`src/rtl/tap_pkg.sv`:
```
`default_nettype none
// ============================================================================
//  Module      : tap_pkg
//  Description : Shared definitions for the TAP FIFO encoder. Holds the bit
//                positions of the fields inside a scan frame and a helper
//                that derives the frame width from the payload width.
//                Frame layout (shifted out LSB first):
//                  bit 0                  word_valid
//                  bit 1                  overflow
//                  bits FRAME_WIDTH-1:2   payload data
//  Revision    : 1.0 - initial release
// ============================================================================
package tap_pkg;

    localparam int VALID_BIT = 0;
    localparam int OVF_BIT   = 1;
    localparam int DATA_LSB  = 2;

    // One word_valid bit plus one overflow bit wrap every payload word.
    function automatic int frame_width(input int data_width);
        return data_width + DATA_LSB;
    endfunction

endpackage
`default_nettype wire

```
`src/rtl/tap_sync_fifo.sv`:
```
`default_nettype none
// ============================================================================
//  Module      : tap_sync_fifo
//  Description : Single-clock FIFO with a registered occupancy counter.
//                The caller decides when push/pop are legal; the FIFO
//                simply performs them. The head word is presented
//                combinationally so it can be framed on the same edge that
//                pops it.
//  Ports       : clk        - clock, rising edge
//                rst        - synchronous active-high reset (pointers/level)
//                push       - write i_wr_data at the tail
//                pop        - discard the head word
//                i_wr_data  - word to write
//                o_head     - word at the head of the queue
//                full/empty - occupancy flags
//                level      - number of stored words
//  Revision    : 1.0 - initial release
// ============================================================================
module tap_sync_fifo #(
    parameter int DATA_WIDTH = 8,
    parameter int DEPTH      = 4
) (
    input  logic                         clk,
    input  logic                         rst,
    input  logic                         push,
    input  logic                         pop,
    input  logic [DATA_WIDTH-1:0]        i_wr_data,
    output logic [DATA_WIDTH-1:0]        o_head,
    output logic                         full,
    output logic                         empty,
    output logic [$clog2(DEPTH+1)-1:0]   level
);

    localparam int c_PTR_W = $clog2(DEPTH);
    localparam int c_LVL_W = $clog2(DEPTH+1);

    logic [DATA_WIDTH-1:0] r_mem [DEPTH];
    logic [c_PTR_W-1:0]    r_wr_ptr;
    logic [c_PTR_W-1:0]    r_rd_ptr;
    logic [c_LVL_W-1:0]    r_level;

    // Storage carries no reset; stale words are unreachable once the
    // pointers are cleared.
    always_ff @(posedge clk) begin
        if (!rst && push) begin
            r_mem[r_wr_ptr] <= i_wr_data;
        end
    end

    // DEPTH is a power of two, so pointer overflow is the modulo wrap.
    always_ff @(posedge clk) begin
        if (rst) begin
            r_wr_ptr <= '0;
            r_rd_ptr <= '0;
            r_level  <= '0;
        end else begin
            if (push) begin
                r_wr_ptr <= r_wr_ptr + c_PTR_W'(1);
            end
            if (pop) begin
                r_rd_ptr <= r_rd_ptr + c_PTR_W'(1);
            end
            case ({push, pop})
                2'b10:   r_level <= r_level + c_LVL_W'(1);
                2'b01:   r_level <= r_level - c_LVL_W'(1);
                default: r_level <= r_level;
            endcase
        end
    end

    assign o_head = r_mem[r_rd_ptr];
    assign full   = (r_level == c_LVL_W'(DEPTH));
    assign empty  = (r_level == '0);
    assign level  = r_level;

endmodule
`default_nettype wire

```
`src/rtl/tap_fifo_encoder.sv`:
```
`default_nettype none
// ============================================================================
//  Module      : tap_fifo_encoder
//  Description : Queues parallel words in a small FIFO and serialises them
//                through a JTAG user data register. Capture-DR loads one
//                frame (head word, sticky overflow flag, word_valid) into
//                the shift register; Shift-DR moves it out on tdo LSB first,
//                back-filling with ones. With STREAM=1 the next frame is
//                loaded automatically after the last bit so several frames
//                can be read in one DR scan.
//  Ports       : tck              - TAP clock, rising edge
//                test_logic_reset - synchronous active-high reset
//                ir_is_user       - user instruction selected in the IR
//                capture_dr       - TAP in Capture-DR
//                shift_dr         - TAP in Shift-DR
//                tdo              - serial data out (shift register LSB)
//                data / valid     - word to enqueue and its request
//                ready            - FIFO not full
//                level            - FIFO occupancy
//  Revision    : 1.0 - initial release
// ============================================================================
module tap_fifo_encoder
    import tap_pkg::*;
#(
    parameter int DATA_WIDTH = 8,
    parameter int DEPTH      = 4,
    parameter int STREAM     = 0
) (
    input  logic                         tck,
    input  logic                         test_logic_reset,
    input  logic                         ir_is_user,
    input  logic                         capture_dr,
    input  logic                         shift_dr,
    output logic                         tdo,
    input  logic [DATA_WIDTH-1:0]        data,
    input  logic                         valid,
    output logic                         ready,
    output logic [$clog2(DEPTH+1)-1:0]   level
);

    localparam int c_FRAME_WIDTH = frame_width(DATA_WIDTH);
    localparam int c_CNT_W       = $clog2(c_FRAME_WIDTH + 1);
    localparam logic [c_CNT_W-1:0] c_CNT_LAST = c_CNT_W'(c_FRAME_WIDTH - 1);
    localparam logic [c_CNT_W-1:0] c_CNT_SAT  = c_CNT_W'(c_FRAME_WIDTH);

    logic [c_FRAME_WIDTH-1:0] r_shift_reg;
    logic [c_CNT_W-1:0]       r_bit_cnt;
    logic                     r_overflow;

    logic                     w_full;
    logic                     w_empty;
    logic [DATA_WIDTH-1:0]    w_head;
    logic                     w_wrap;
    logic                     w_load;
    logic                     w_shift;
    logic                     w_pop;
    logic                     w_push;
    logic                     w_drop;
    logic [c_FRAME_WIDTH-1:0] w_frame;

    // In streaming mode the last bit of a frame is replaced by a reload.
    generate
        if (STREAM != 0) begin : g_stream
            assign w_wrap = (r_bit_cnt == c_CNT_LAST);
        end else begin : g_single
            assign w_wrap = 1'b0;
        end
    endgenerate

    // capture_dr outranks shift_dr; both are ignored without the user IR.
    assign w_load  = ir_is_user & (capture_dr | (shift_dr & w_wrap));
    assign w_shift = ir_is_user & ~capture_dr & shift_dr & ~w_wrap;
    assign w_pop   = w_load & ~w_empty;
    // A full FIFO still takes a word when the head leaves on the same edge.
    assign w_push  = valid & (~w_full | w_pop);
    assign w_drop  = valid & w_full & ~w_pop;

    always_comb begin
        w_frame            = '0;
        w_frame[VALID_BIT] = ~w_empty;
        w_frame[OVF_BIT]   = r_overflow;
        if (!w_empty) begin
            w_frame[c_FRAME_WIDTH-1:DATA_LSB] = w_head;
        end
    end

    always_ff @(posedge tck) begin
        if (test_logic_reset) begin
            r_shift_reg <= '0;
            r_bit_cnt   <= '0;
            r_overflow  <= 1'b0;
        end else if (w_load) begin
            r_shift_reg <= w_frame;
            r_bit_cnt   <= '0;
            // Reporting clears the flag, unless a word is lost right now.
            r_overflow  <= w_drop;
        end else begin
            if (w_drop) begin
                r_overflow <= 1'b1;
            end
            if (w_shift) begin
                r_shift_reg <= {1'b1, r_shift_reg[c_FRAME_WIDTH-1:1]};
                if (r_bit_cnt != c_CNT_SAT) begin
                    r_bit_cnt <= r_bit_cnt + c_CNT_W'(1);
                end
            end
        end
    end

    tap_sync_fifo #(
        .DATA_WIDTH (DATA_WIDTH),
        .DEPTH      (DEPTH)
    ) u_fifo (
        .clk       (tck),
        .rst       (test_logic_reset),
        .push      (w_push),
        .pop       (w_pop),
        .i_wr_data (data),
        .o_head    (w_head),
        .full      (w_full),
        .empty     (w_empty),
        .level     (level)
    );

    assign tdo   = r_shift_reg[0];
    assign ready = ~w_full;

endmodule
`default_nettype wire

```
`config.mk`:
```
export PLATFORM = ihp-sg13g2
export DESIGN_NAME = tap_fifo_encoder
export DESIGN_NICKNAME = d
export VERILOG_FILES = /design/src/rtl/tap_pkg.sv /design/src/rtl/tap_sync_fifo.sv /design/src/rtl/tap_fifo_encoder.sv
export SDC_FILE = /design/constraint.sdc
export NUM_CORES = 1
export LEC_CHECK = 0
export BUFFER_PORTS_ARGS = -buffer_cell sg13g2_buf_2
export CORE_MARGIN = 35
export CORE_UTILIZATION = 59
export CTS_CLUSTER_DIAMETER = 120
export DETAILED_ROUTE_END_ITERATION = 10
export HOLD_SLACK_MARGIN = 0.15
export PLACE_DENSITY_LB_ADDON = 0.2
export SLEW_MARGIN = 20
export SYNTH_ARGS = -nofsm -noshare
export SYNTH_HDL_FRONTEND = slang
export SYNTH_HIERARCHICAL = 1
export SYNTH_SLANG_ARGS = --single-unit
```
`constraint.sdc`:
```
create_clock -name tck -period 1.7 [get_ports tck]
set_input_delay 0.17 -clock tck [delete_from_list [all_inputs] [get_ports tck]]
set_output_delay 0.17 -clock tck [all_outputs]
set_load 0.02 [all_outputs]
```
* Word-level counts from Yosys, hierarchy flattened
Memories as Yosys holds them, arrays and structs flattened. A register that Yosys moved wholly into a read port is not among the register bits.
Cells that the tools add are included.
** Word-level totals
- Bits in registers :: 18
- RAM bits :: 32
- Bits of input ports :: 14
- Output and inout bits :: 5
- Logic and storage cells :: 41
- Memories kept :: 1
** Operators by class
- Add/sub/neg operators :: 4
- Equal/unequal tests :: 3
- Mux-type cells :: 10
- Bitwise operators :: 12
- Reductions and logical operators :: 6
** Memories
- u_fifo.r_mem :: depth 4, width 8, read ports 1, clocked after memory_dff 1, wr ports 1, RTL line tap_sync_fifo.sv:37 : logic [DATA_WIDTH-1:0] r_mem [DEPTH];
** Operator list (count)
- two-way mux 10 bit :: 2
- two-way mux 8 bit :: 1
- AND 1 bit :: 7
- case mux 3 bit (2 select lines) :: 1
- nonzero test 2 bit :: 3
- adder 2 x 1 -> 2 bit (second input constant) :: 2
- two-way mux 1 bit :: 4
- two-way mux 2 bit :: 2
- inverter 1 bit :: 4
- adder 3 x 1 -> 3 bit (second input constant) :: 1
- == test 3 bit (second input constant) :: 1
- zero test 3 bit :: 1
- subtractor 3 x 1 -> 3 bit (second input constant) :: 1
- == test 2 x 1 -> 1 bit (second input constant) :: 1
- == test 2 bit (second input constant) :: 1
- logical AND 1 bit :: 1
- zero test 1 bit :: 1
- bitwise OR 1 bit :: 1

* Longest topological paths before layout
Gate-level depths: netlist (run 1).
- Depth in word-level cells :: 8
- Mapped depth :: 8
- Mapped depth without buffers :: 7

* By module
The synthesis (run 1) kept the hierarchy.
** By module, submodules not included
- tap_sync_fifo :: instances 1, cells an instance 122, area each 3342.1 um^2, seq. area each 2008.5 um^2
- tap_fifo_encoder :: instances 1, cells an instance 70, area each 1095.6 um^2, seq. area each 538.9 um^2

* Worst setup path before layout (run 1)
No wires, ideal clock.
- Kind :: register to register
- From :: register u_fifo.r_level[0], in the netlist u_fifo/level[0]
- To :: memory u_fifo.r_mem[3][0]
- Library setup time :: 0.122 ns
- Data arrival time :: 1.233 ns
- Data required time :: 1.578 ns
- Path slack :: 0.346 ns
- Cell stages (with the launch flop) :: 8
- Path buffers :: 1
- Period minus slack after synthesis :: 1.354 ns
- Cells stage by stage :: dfrbpq_1 > nor3_1 > o21ai_1 > and2_1 > buf_8 > nand2b_2 > nor3_2 > mux2_1
** Between the ends
- Cells in the longest elaborated chain, start to end :: 8
- Elaborated cells between the ends (all ways) :: 10
- Classes of those cells :: eq/ne (1); mux (2); bitwise (5); reduce/logical (2)
** RTL lines
- from (decl) :: RTL line tap_sync_fifo.sv:40 : logic [c_LVL_W-1:0] r_level;
- from (signal assigned) :: RTL line tap_sync_fifo.sv:64 : 2'b10: r_level <= r_level + c_LVL_W'(1);
- from (signal assigned) :: RTL line tap_sync_fifo.sv:65 : 2'b01: r_level <= r_level - c_LVL_W'(1);
- from (signal assigned) :: RTL line tap_sync_fifo.sv:66 : default: r_level <= r_level;
- zero test 3 bit :: RTL line tap_sync_fifo.sv:73 : assign empty = (r_level == '0);
- via w_empty :: RTL line tap_fifo_encoder.sv:51 : logic w_empty;
- inverter 1 bit :: RTL line tap_fifo_encoder.sv:73 : assign w_pop = w_load & ~w_empty;
- AND 1 bit :: RTL line tap_fifo_encoder.sv:73
- bitwise OR 1 bit :: RTL line tap_fifo_encoder.sv:75 : assign w_push = valid & (~w_full | w_pop);
- AND 1 bit :: RTL line tap_fifo_encoder.sv:75
- via w_push :: RTL line tap_fifo_encoder.sv:57 : logic w_push;
- logical AND 1 bit :: RTL line tap_sync_fifo.sv:45 : if (!rst && push) begin
- two-way mux 1 bit :: RTL line tap_sync_fifo.sv:45
- two-way mux 1 bit (not written as such) :: RTL line tap_sync_fifo.sv:46 : r_mem[r_wr_ptr] <= i_wr_data;
- to (decl) :: RTL line tap_sync_fifo.sv:37
The timed path passes the listed nets, and every way through them passes these cells.

* Worst setup path in the final report (run 1)
- From :: register u_fifo.r_level[1], in the netlist u_fifo/level[1]
- To :: memory u_fifo.r_mem[3][7]
** Between the ends
- Elaborated cells between the ends (all ways) :: 10
- Classes of those cells :: eq/ne (1); mux (2); bitwise (5); reduce/logical (2)
** RTL lines
- == test 3 bit :: RTL line tap_sync_fifo.sv:72 : assign full = (r_level == c_LVL_W'(DEPTH));
- via w_full :: RTL line tap_fifo_encoder.sv:50 : logic w_full;
- inverter 1 bit :: RTL line tap_fifo_encoder.sv:75
- bitwise OR 1 bit :: RTL line tap_fifo_encoder.sv:75
- AND 1 bit :: RTL line tap_fifo_encoder.sv:75
- via w_push :: RTL line tap_fifo_encoder.sv:57
- logical AND 1 bit :: RTL line tap_sync_fifo.sv:45
- two-way mux 1 bit :: RTL line tap_sync_fifo.sv:45
- two-way mux 1 bit (not written as such) :: RTL line tap_sync_fifo.sv:46
The timed path passes the listed nets, and every way through them passes these cells.

==> flow_summary_export.csv, run 1 <==
group,metric,value,unit
status,status,"complete, no violations",
power_and_ir_drop,p_per_area,602.9,nW/µm²
global_route,gr-total-overflow,0,
die,die_area,24560,µm²
setup_path,setup.worst_path.start_class,"register",
power_and_ir_drop,seqPwrFrac,70.3,%
finish,largest_reg_flops,32,
finish,drive_gt1_share,11.93,%
placed_design,dp_slack,0.09661,ns
clock_network,clock-sinks,52,
finish,fillers,296,
logic_synthesis,ys_seq_area_share,57.40,%
timing,tns,0,ns
timing,fin_crit,1.504,ns
setup_path,cp_data_arrival_time,1.62,ns
setup_path,cpMostUsedCell,"and2_1",
setup_path,crit_family,"simple AND/OR/NAND/NOR gates",
die,nWellTaps,0,
setup_path,path_class,"reg2reg",
global_route,grt_pass1_vias,1654,
die,ioPinCount,19,
die,coreArea,7185,µm²
clock_network,cts_resized,0,
setup_path,worstPathRequired,1.81,ns
timing,timing.fmax,664.8,MHz
setup_path,worstPathCellList,"nor2_1 > and2_1 > o21ai_1 > and2_1 > nand2b_2 > nor3_2 > buf_1 > mux2_1",
clock_network,cts_buffers,9,
die,std_cell_rows,22,
timing,skew,0.004878,ns
timing,worstMarginPinSlew,0.4300,ns
run,drv_cap,0,
setup_path,r2r.worst_path.cells,8,
route,wire_per_inst,22.92,µm
route,vias_per_cell,5.495,
clock_network,tritoncts,"done",
route,firstDrtPassIters,4,
setup_path,r2r-start,"u_fifo/level[1]",
timing,finalHoldViolations,0,
placed_design,numPortBuffers,18,
route,postRouteWirelength,6.532,mm
die,die_h,156.7,µm
timing,fin_ws,0.1957,ns
setup_path,worst_path_max_delay_cell,"buf_1",
clock_network,post-cts-setup-buffer-count,0,
timing,drv_fanout,0,
setup_path,worst-r2r-setup-slack,0.20,ns
global_route,antenna_found_initial,0,
finish,multiInputGateArea,1716,µm²
clock_network,insertion_delay,0.23,ns
route,postRouteAntennaNets,0,
route,drt_iter0_drc,51,
finish,syn_to_final_growth,18.44,%
clock_network,ctsHoldBuffers,9,
global_route,grt_use_total,3.753,%
min_path,holdCritPathClass,"in2reg",
power_and_ir_drop,p_leak,0.1519,µW
clock_network,path_clk_slew,0.05,ns
finish,n_antenna_cell,0,
power_and_ir_drop,p_switching,564.1,µW
placed_design,gp_congestion,0.4854,
power_and_ir_drop,p_int,2605,µW
setup_path,path_buf_inv,1,
logic_synthesis,yosysWarnings,4,
placed_design,place_hpwl,4.795,mm
finish,final_nets,297,
die,start_util,61.77,%
route,drc,0,
power_and_ir_drop,ir_drop,5564,µV
clock_network,cts_buffer_depth,2,
route,via_count,1566,
min_path,whs_path_depth,3,
timing,period_share,88.49,%
global_route,grt_max_degree,9,
logic_synthesis,ys_types,26,
timing,slew_violations,0,
global_route,grt_pass1_wl,10.23,mm
power_and_ir_drop,switching_share,17.80,%
logic_synthesis,syn_area_per_cell,23.11,µm²
setup_path,end_kind,"register",
power_and_ir_drop,p_clk_share,14.3,%
logic_synthesis,syn_area,4438,µm²
logic_synthesis,synth_cells,192,
die,die_w,156.7,µm
timing,rsz0062_at_grt,"false",
min_path,min_from,"ir_is_user",
setup_path,rr_endpoint,"u_fifo/r_mem[3][7]",
setup_path,critPathMaxFanout,8,
setup_path,crit_path_max_incr_delay,0.26,ns
finish,seqCellArea,2547,µm²
timing,finalSetupViolations,0,
logic_synthesis,synth-seq-cells,52,
timing,max-slew-margin-rel,82.85,%
min_path,holdPathEnd,"r_shift_reg[0]",
clock_network,root_buffer,"buf_4",
clock_network,htreeDepth,3,
power_and_ir_drop,p_comb_share,15.4,%
==> tightest hold or removal path: cells and delay by family <==
| kind | cells | cell delay [ns] |
|---|---|---|
| buffers and inverters | 1 | 0.08 |
| AO/OA/AOI/OAI | 2 | 0.12 |
==> layout by cell type, fill, tap and decap left out, drive strengths merged, types with 9 or more instances in the layout <==
cell,count
dlygate4sd3,9
dfrbpq,52
nand2b,9
mux2,35
tiehi,52
nor2,12
inv,17
buf,38
a221oi,9
==> through the flow <==
step                utilization [%]  cells  total power, µW  cell area (µm²)  hold slack [ns]
CTS                           73.16    285             3191             5256           0.1664
finish                        73.16    285             3169             5256           0.1787
detailed placement            68.99    263             2726             4957           0.2939
global placement              68.99    263             2711             4957           0.2908
floorplan                         -    242             2593             4801           0.2287
global route                  73.16    285             3293             5256           0.1694
==> layer usage <==
layer / track usage [%] / vias to the layer above / routed length [µm]
Metal1: - / 866 / -
Metal2: 9.212 / 692 / 3600
Metal3: 6.117 / 8 / 2892
Metal4: 0 / 0 / 39
Metal5: 0 / - / 0
==> synthesized netlist by cell type <==
master	number	area share [%]
nor2_1	12	2.0
nand2b_2	1	0.33
dfrbpq_1	52	57
buf_8	1	0.53
inv_2	1	0.16
xor2_1	2	0.65
mux2_1	35	14
xnor2_1	4	1.3
nand2_1	6	0.98
buf_1	3	0.49
buf_2	3	0.61
nor2b_2	1	0.29
inv_1	12	1.5
and3_1	1	0.29
nor2b_1	5	1.0
nand2b_1	8	1.6
mux4_1	8	6.9
a21oi_1	2	0.41
nor3_2	4	1.5
and2_1	4	0.82
a22oi_1	8	2.0
buf_4	1	0.33
a221oi_1	9	2.9
nor3_1	3	0.61
tiehi	2	0.33
o21ai_1	4	0.82
==> kinds of logic after synthesis <==
group,synth area share (%)
buffers and inverters,3.598
xor gates and xnor gates,1.963
AOI/OAI and AO/OA,6.126
and+or+nand+nor,9.404
DFF,57.40
other,0.3271
muxes,21.18
==> power groups by stage <==
stage,logic (µW),clock network [µW],registers [µW]
final,487,455,2230
after global routing,532,507,2250
after CTS,488,473,2230
after detailed placement,474,0,2250
after global placement,463,0,2250
after floorplan,391,0,2200
==> cell type report <==
| class | instances | area share, % |
|---|---|---|
| timing repair buffer | 38 | 7.421 |
| inverter | 13 | 1.381 |
| tie | 52 | 7.180 |
| multi-input combinational | 117 | 32.65 |
| sequential | 52 | 48.46 |
| clock inverter | 4 | 0.4142 |
| clock buffer | 9 | 2.485 |
==> how the worst max path moves through the flow <==
stage | from | endpoint | slack [ns] | cells after the start
2_1_floorplan | u_fifo/level[0] | u_fifo/r_mem[3][0] | 0.35 | 7
5_1_grt | u_fifo/level[1] | u_fifo/r_mem[1][1] | 0.07 | 8
4_1_cts | u_fifo/level[1] | u_fifo/r_mem[2][2] | 0.18 | 8
3_3_place_gp | capture_dr | u_fifo/r_mem[3][4] | 0.17 | 8
3_5_place_dp | capture_dr | u_fifo/r_mem[2][2] | 0.1 | 8
6_report | u_fifo/level[1] | u_fifo/r_mem[3][7] | 0.20 | 8
No activity file was read; power rests on OpenSTA's default activity.
==> run 2, diff against run 1 <==
--- a/config.mk
+++ b/config.mk
@@ -12,8 +12,10 @@
 export DETAILED_ROUTE_END_ITERATION = 10
 export HOLD_SLACK_MARGIN = 0.15
 export PLACE_DENSITY_LB_ADDON = 0.2
+export REMOVE_ABC_BUFFERS = 1
 export SLEW_MARGIN = 20
 export SYNTH_ARGS = -nofsm -noshare
 export SYNTH_HDL_FRONTEND = slang
 export SYNTH_HIERARCHICAL = 1
 export SYNTH_SLANG_ARGS = --single-unit
+export TNS_END_PERCENT = 50
==> run 2 against run 1 <==
  * Register-to-register slack gained 0.14 ns
  * Largest cell class unchanged
  * Via count shrank 0.89%
  * Routed wire length shrank 1.3%
  * Largest power group unchanged
  * Core utilization grew 0.10 points
  * Die area is the same
  * Cell count is the same
==> flow_summary_export.csv, run 2 (synthesis gave the netlist of run 1 again) <==
group,metric,value,unit
status,status,"complete, no violations",
global_route,antenna_found_initial,0,
clock_network,htreeDepth,3,
die,nWellTaps,0,
finish,post-route-util,73.26,%
timing,max-slew-margin-rel,83.24,%
setup_path,end_kind,"register",
timing,period_share,91.64,%
finish,final_nets,297,
die,die_h,156.7,µm
run,drv_cap,0,
clock_network,insertion_delay,0.24,ns
placed_design,gp_congestion,0.4792,
timing,worstMarginPinSlew,0.4201,ns
route,drc,0,
min_path,holdCritPathClass,"in2reg",
timing,fin_ws,0.1421,ns
power_and_ir_drop,p_leak,0.1506,µW
timing,timing.fmax,641.9,MHz
setup_path,setup.worst_path.start_class,"input pin",
timing,drv_fanout,0,
finish,mostFrequentLayoutCells,"dfrbpq_1 (52), tiehi (52), mux2_1 (35), buf_2 (22), inv_1 (16)",
setup_path,critPathMaxFanout,8,
route,vias_per_cell,5.446,
route,postRouteWirelength,6.445,mm
placed_design,place_hpwl,4.900,mm
die,die_w,156.7,µm
global_route,grt_use_total,3.672,%
route,postRouteAntennaNets,0,
timing,fin_crit,1.558,ns
timing,finalHoldViolations,0,
clock_network,path_clk_slew,0.05,ns
setup_path,worstPathRequired,1.82,ns
route,via_count,1552,
route,drt_iter0_drc,70,
clock_network,clock-sinks,52,
finish,n_antenna_cell,0,
global_route,grt_pass1_wl,10.04,mm
finish,seqCellArea,2547,µm²
timing,slew_violations,0,
timing,tns,0,ns
clock_network,tritoncts,"done",
setup_path,path_class,"in2reg",
finish,fillers,306,
clock_network,cts_buffers,9,
power_and_ir_drop,ir_drop,5246,µV
die,start_util,61.77,%
clock_network,cts_buffer_depth,2,
power_and_ir_drop,p_per_area,602.3,nW/µm²
clock_network,root_buffer,"buf_4",
timing,skew,0.003789,ns
timing,rsz0062_at_grt,"false",
global_route,grt_max_degree,9,
finish,drive_gt1_share,13.33,%
route,firstDrtPassIters,4,
finish,largest_reg_flops,32,
timing,finalHoldWorstSlack,0.1699,ns
timing,finalSetupViolations,0,
global_route,grt_pass1_vias,1650,
finish,multiInputGateArea,1716,µm²
finish,syn_to_final_growth,18.60,%
global_route,gr-total-overflow,0,
clock_network,post-cts-setup-buffer-count,0,
setup_path,cp_data_arrival_time,1.68,ns
route,wire_per_inst,22.61,µm
placed_design,numPortBuffers,18,
die,coreArea,7185,µm²
die,std_cell_rows,22,
die,die_area,24560,µm²
placed_design,dp_slack,0.1406,ns
die,ioPinCount,19,
run 2: where the power goes:
group	internal (µW)	switching [µW]	total, µW
logic	308	179	487
registers	2100	131	2230
clock network	202	255	457
total	2610	565	3170
run 2: worst paths after layout:
path / from / to / slack, ns / depth (start not counted)
max reg2reg: u_fifo/level[0] / u_fifo/r_mem[0][5] / 0.34 / 8
min: test_logic_reset / u_fifo/level[1] / 0.17 / 3
max: ir_is_user / u_fifo/r_mem[0][5] / 0.14 / 9
min reg2reg: r_overflow / r_overflow / 0.30 / 2
run 2: routing by layer:
layer   track usage, %  wire [µm]  vias up
Metal5               0          0        -
Metal4               0         45        0
Metal3           5.555       2715       12
Metal2           9.559       3684      677
Metal1               -          -      863
run 2: repair_timing:
item,CTS,global route
hold buffers,9,0
gates resized for setup,0,4
hold endpoints to repair,25,0
setup endpoints to repair,0,31
run 2: per-stage QoR:
| stage | area [µm²] | power [µW] | instances |
|---|---|---|---|
| 6_report | 5264 | 3170 | 285 |
| 5_1_grt | 5264 | 3292 | 285 |
| 4_1_cts | 5256 | 3190 | 285 |
| 3_5_place_dp | 4957 | 2728 | 263 |
| 3_3_place_gp | 4957 | 2707 | 263 |
| 2_1_floorplan | 4714 | 2579 | 234 |
run 2: cell type report:
class	instances	share of cell area, %
Sequential cell	52	48.40
Clock inverter	4	0.4137
Timing Repair Buffer	38	7.549
Inverter	13	1.379
Clock buffer	9	2.482
Tie cell	52	7.170
Multi-Input combinational cell	117	32.61
run 2: critical path: stages:
cell	delay, ns
dlygate4sd3_1	0.34
buf_2	0.11
nand2_1	0.15
o21ai_1	0.12
and2_1	0.20
nand2b_2	0.14
nor3_2	0.08
buf_2	0.17
mux2_1	0.19
==> run 3, diff against run 2 <==
--- a/config.mk
+++ b/config.mk
@@ -7,7 +7,7 @@
 export LEC_CHECK = 0
 export BUFFER_PORTS_ARGS = -buffer_cell sg13g2_buf_2
 export CORE_MARGIN = 35
-export CORE_UTILIZATION = 59
+export CORE_UTILIZATION = 43
 export CTS_CLUSTER_DIAMETER = 120
 export DETAILED_ROUTE_END_ITERATION = 10
 export HOLD_SLACK_MARGIN = 0.15
==> run 3 against run 2 <==
  * Clock skew increased by 0.00072 ns
  * Core utilization decreased by 20 points
  * Cell count unchanged
  * Maximum frequency increased by 1.6%
==> flow_summary_export.csv, run 3 (synthesis gave the netlist of run 1 again) <==
group,metric,value,unit
timing,period_share,90.16,%
global_route,grt_use_total,3.217,%
min_path,holdCritPathClass,"in2reg",
setup_path,rr_endpoint,"u_fifo/r_mem[0][7]",
route,drt_iter0_drc,45,
power_and_ir_drop,ir_drop,7343,µV
timing,max-slew-margin-rel,83.09,%
placed_design,place_hpwl,4.827,mm
route,postRouteWirelength,6.583,mm
setup_path,path_class,"in2reg",
status,status,"complete, no violations",
setup_path,end_kind,"register",
timing,timing.fmax,652.4,MHz
setup_path,r2r-start,"u_fifo/level[0]",
clock_network,post-cts-setup-buffer-count,0,
clock_network,cts_buffer_depth,2,
timing,rsz0062_at_grt,"false",
timing,worstMarginPinSlew,0.4241,ns
die,die_area,29440,µm²
global_route,antenna_found_initial,0,
route,vias_per_cell,5.340,
finish,drive_gt1_share,13.68,%
die,die_w,171.6,µm
die,coreArea,9954,µm²
die,std_cell_rows,26,
power_and_ir_drop,p_leak,0.3200,µW
clock_network,root_buffer,"buf_4",
finish,mostFrequentLayoutCells,"dfrbpq_1 (52), tiehi (52), mux2_1 (35), buf_2 (22), inv_1 (16)",
global_route,grt_pass1_vias,1685,
clock_network,clock-sinks,52,
setup_path,worst-r2r-setup-slack,0.37,ns
placed_design,place_area,4962,µm²
finish,syn_to_final_growth,18.64,%
route,dr_wl_metal3,3.058,mm
run,drv_cap,0,
clock_network,tritoncts,"done",
finish,final_area,5265,µm²
die,nWellTaps,0,
route,route.metal4.wl,95,µm
global_route,grt_pass1_wl,10.38,mm
global_route,gr-total-overflow,0,
setup_path,setup.worst_path.start_class,"input pin",
setup_path,crit_start,"ir_is_user",
finish,fillers,541,
global_route,grt_max_degree,9,
timing,finalHoldViolations,0,
placed_design,numPortBuffers,18,
setup_path,r2r.worst_path.cells,8,
clock_network,path_clk_slew,0.05,ns
finish,n_antenna_cell,0,
route,via_count,1522,
setup_path,cp_data_arrival_time,1.65,ns
placed_design,gp_congestion,0.4888,
timing,fin_crit,1.533,ns
timing,drv_fanout,0,
setup_path,timing.critical_path.to,"u_fifo/r_mem[0][7]",
clock_network,insertion_delay,0.23,ns
die,start_util,44.59,%
timing,skew,0.004511,ns
route,wire_per_inst,23.10,µm
power_and_ir_drop,p_per_area,602.3,nW/µm²
clock_network,htreeDepth,3,
die,die_h,171.6,µm
finish,final_nets,297,
timing,finalHoldWorstSlack,0.1746,ns
setup_path,worstPathRequired,1.82,ns
route,drc,0,
timing,tns,0,ns
timing,slew_violations,0,
timing,finalSetupViolations,0,
die,ioPinCount,19,
setup_path,critPathMaxFanout,8,
route,wl_metal2,3.429,mm
route,firstDrtPassIters,4,
finish,largest_reg_flops,32,
route,postRouteAntennaNets,0,
clock_network,cts_buffers,9,
-- run 3: changes by cell type in the layout (fill, tap and decap cells not counted) --
cell / previous run / this run
and2_1: 4 / 3
and2_2: 0 / 1
-- run 3: what timing repair did --
| item | in CTS | in global routing |
|---|---|---|
| hold endpoints to repair | 26 | 0 |
| gates resized for setup | 0 | 2 |
| hold buffers | 9 | 0 |
| setup endpoints to repair | 0 | 14 |
-- run 3: cell type report --
class | count | area (µm²) | area share [%]
clock inverters | 4 | 21.77 | 0.4135
clock buffers | 9 | 130.6 | 2.481
tie cells | 52 | 377.4 | 7.167
flip-flops and latches | 52 | 2547 | 48.38
repair buffers | 38 | 397.4 | 7.547
inverters | 13 | 72.58 | 1.378
multi-input cells | 117 | 1718 | 32.63
-- run 3: metal layers --
layer	GRT usage, %	part of all wire, %	vias up
Metal5	0	0	-
Metal4	0	1.4	0
Metal3	5.327	46	10
Metal2	7.795	52	647
Metal1	-	-	865
-- run 3: through the flow --
stage	power [µW]	setup slack [ns]	cells	utilization (%)
floorplan	2579	0.3271	234	-
global placement	2716	0.1857	263	49.85
detailed placement	2725	0.1492	263	49.85
CTS	3198	0.03615	285	52.86
global route	3311	0.05801	285	52.90
finish	3171	0.1672	285	52.90
-- run 3: worst min path at each step --
stage,start,to,slack [ns],depth (start not counted)
after detailed placement,r_overflow,r_overflow,0.29,2
after floorplan,test_logic_reset,r_overflow,0.22,1
after global placement,r_shift_reg[3],r_shift_reg[3],0.29,2
final,test_logic_reset,u_fifo/level[1],0.17,3
after global routing,test_logic_reset,u_fifo/level[1],0.15,3
after CTS,test_logic_reset,u_fifo/level[1],0.16,3
-- run 3: report_power, final --
part | total (µW) | switching, µW | internal [µW]
combinational | 491 | 182 | 309
sequential | 2220 | 125 | 2090
clock | 461 | 258 | 202
-- run 3: worst max-delay path, cell delays in order --
cell and delay [ns]:
dlygate4sd3_1 0.34, buf_2 0.11, nand2_1 0.16, o21ai_1 0.12
and2_2 0.17, nand2b_2 0.11, nor3_2 0.09, buf_2 0.18
mux2_1 0.20
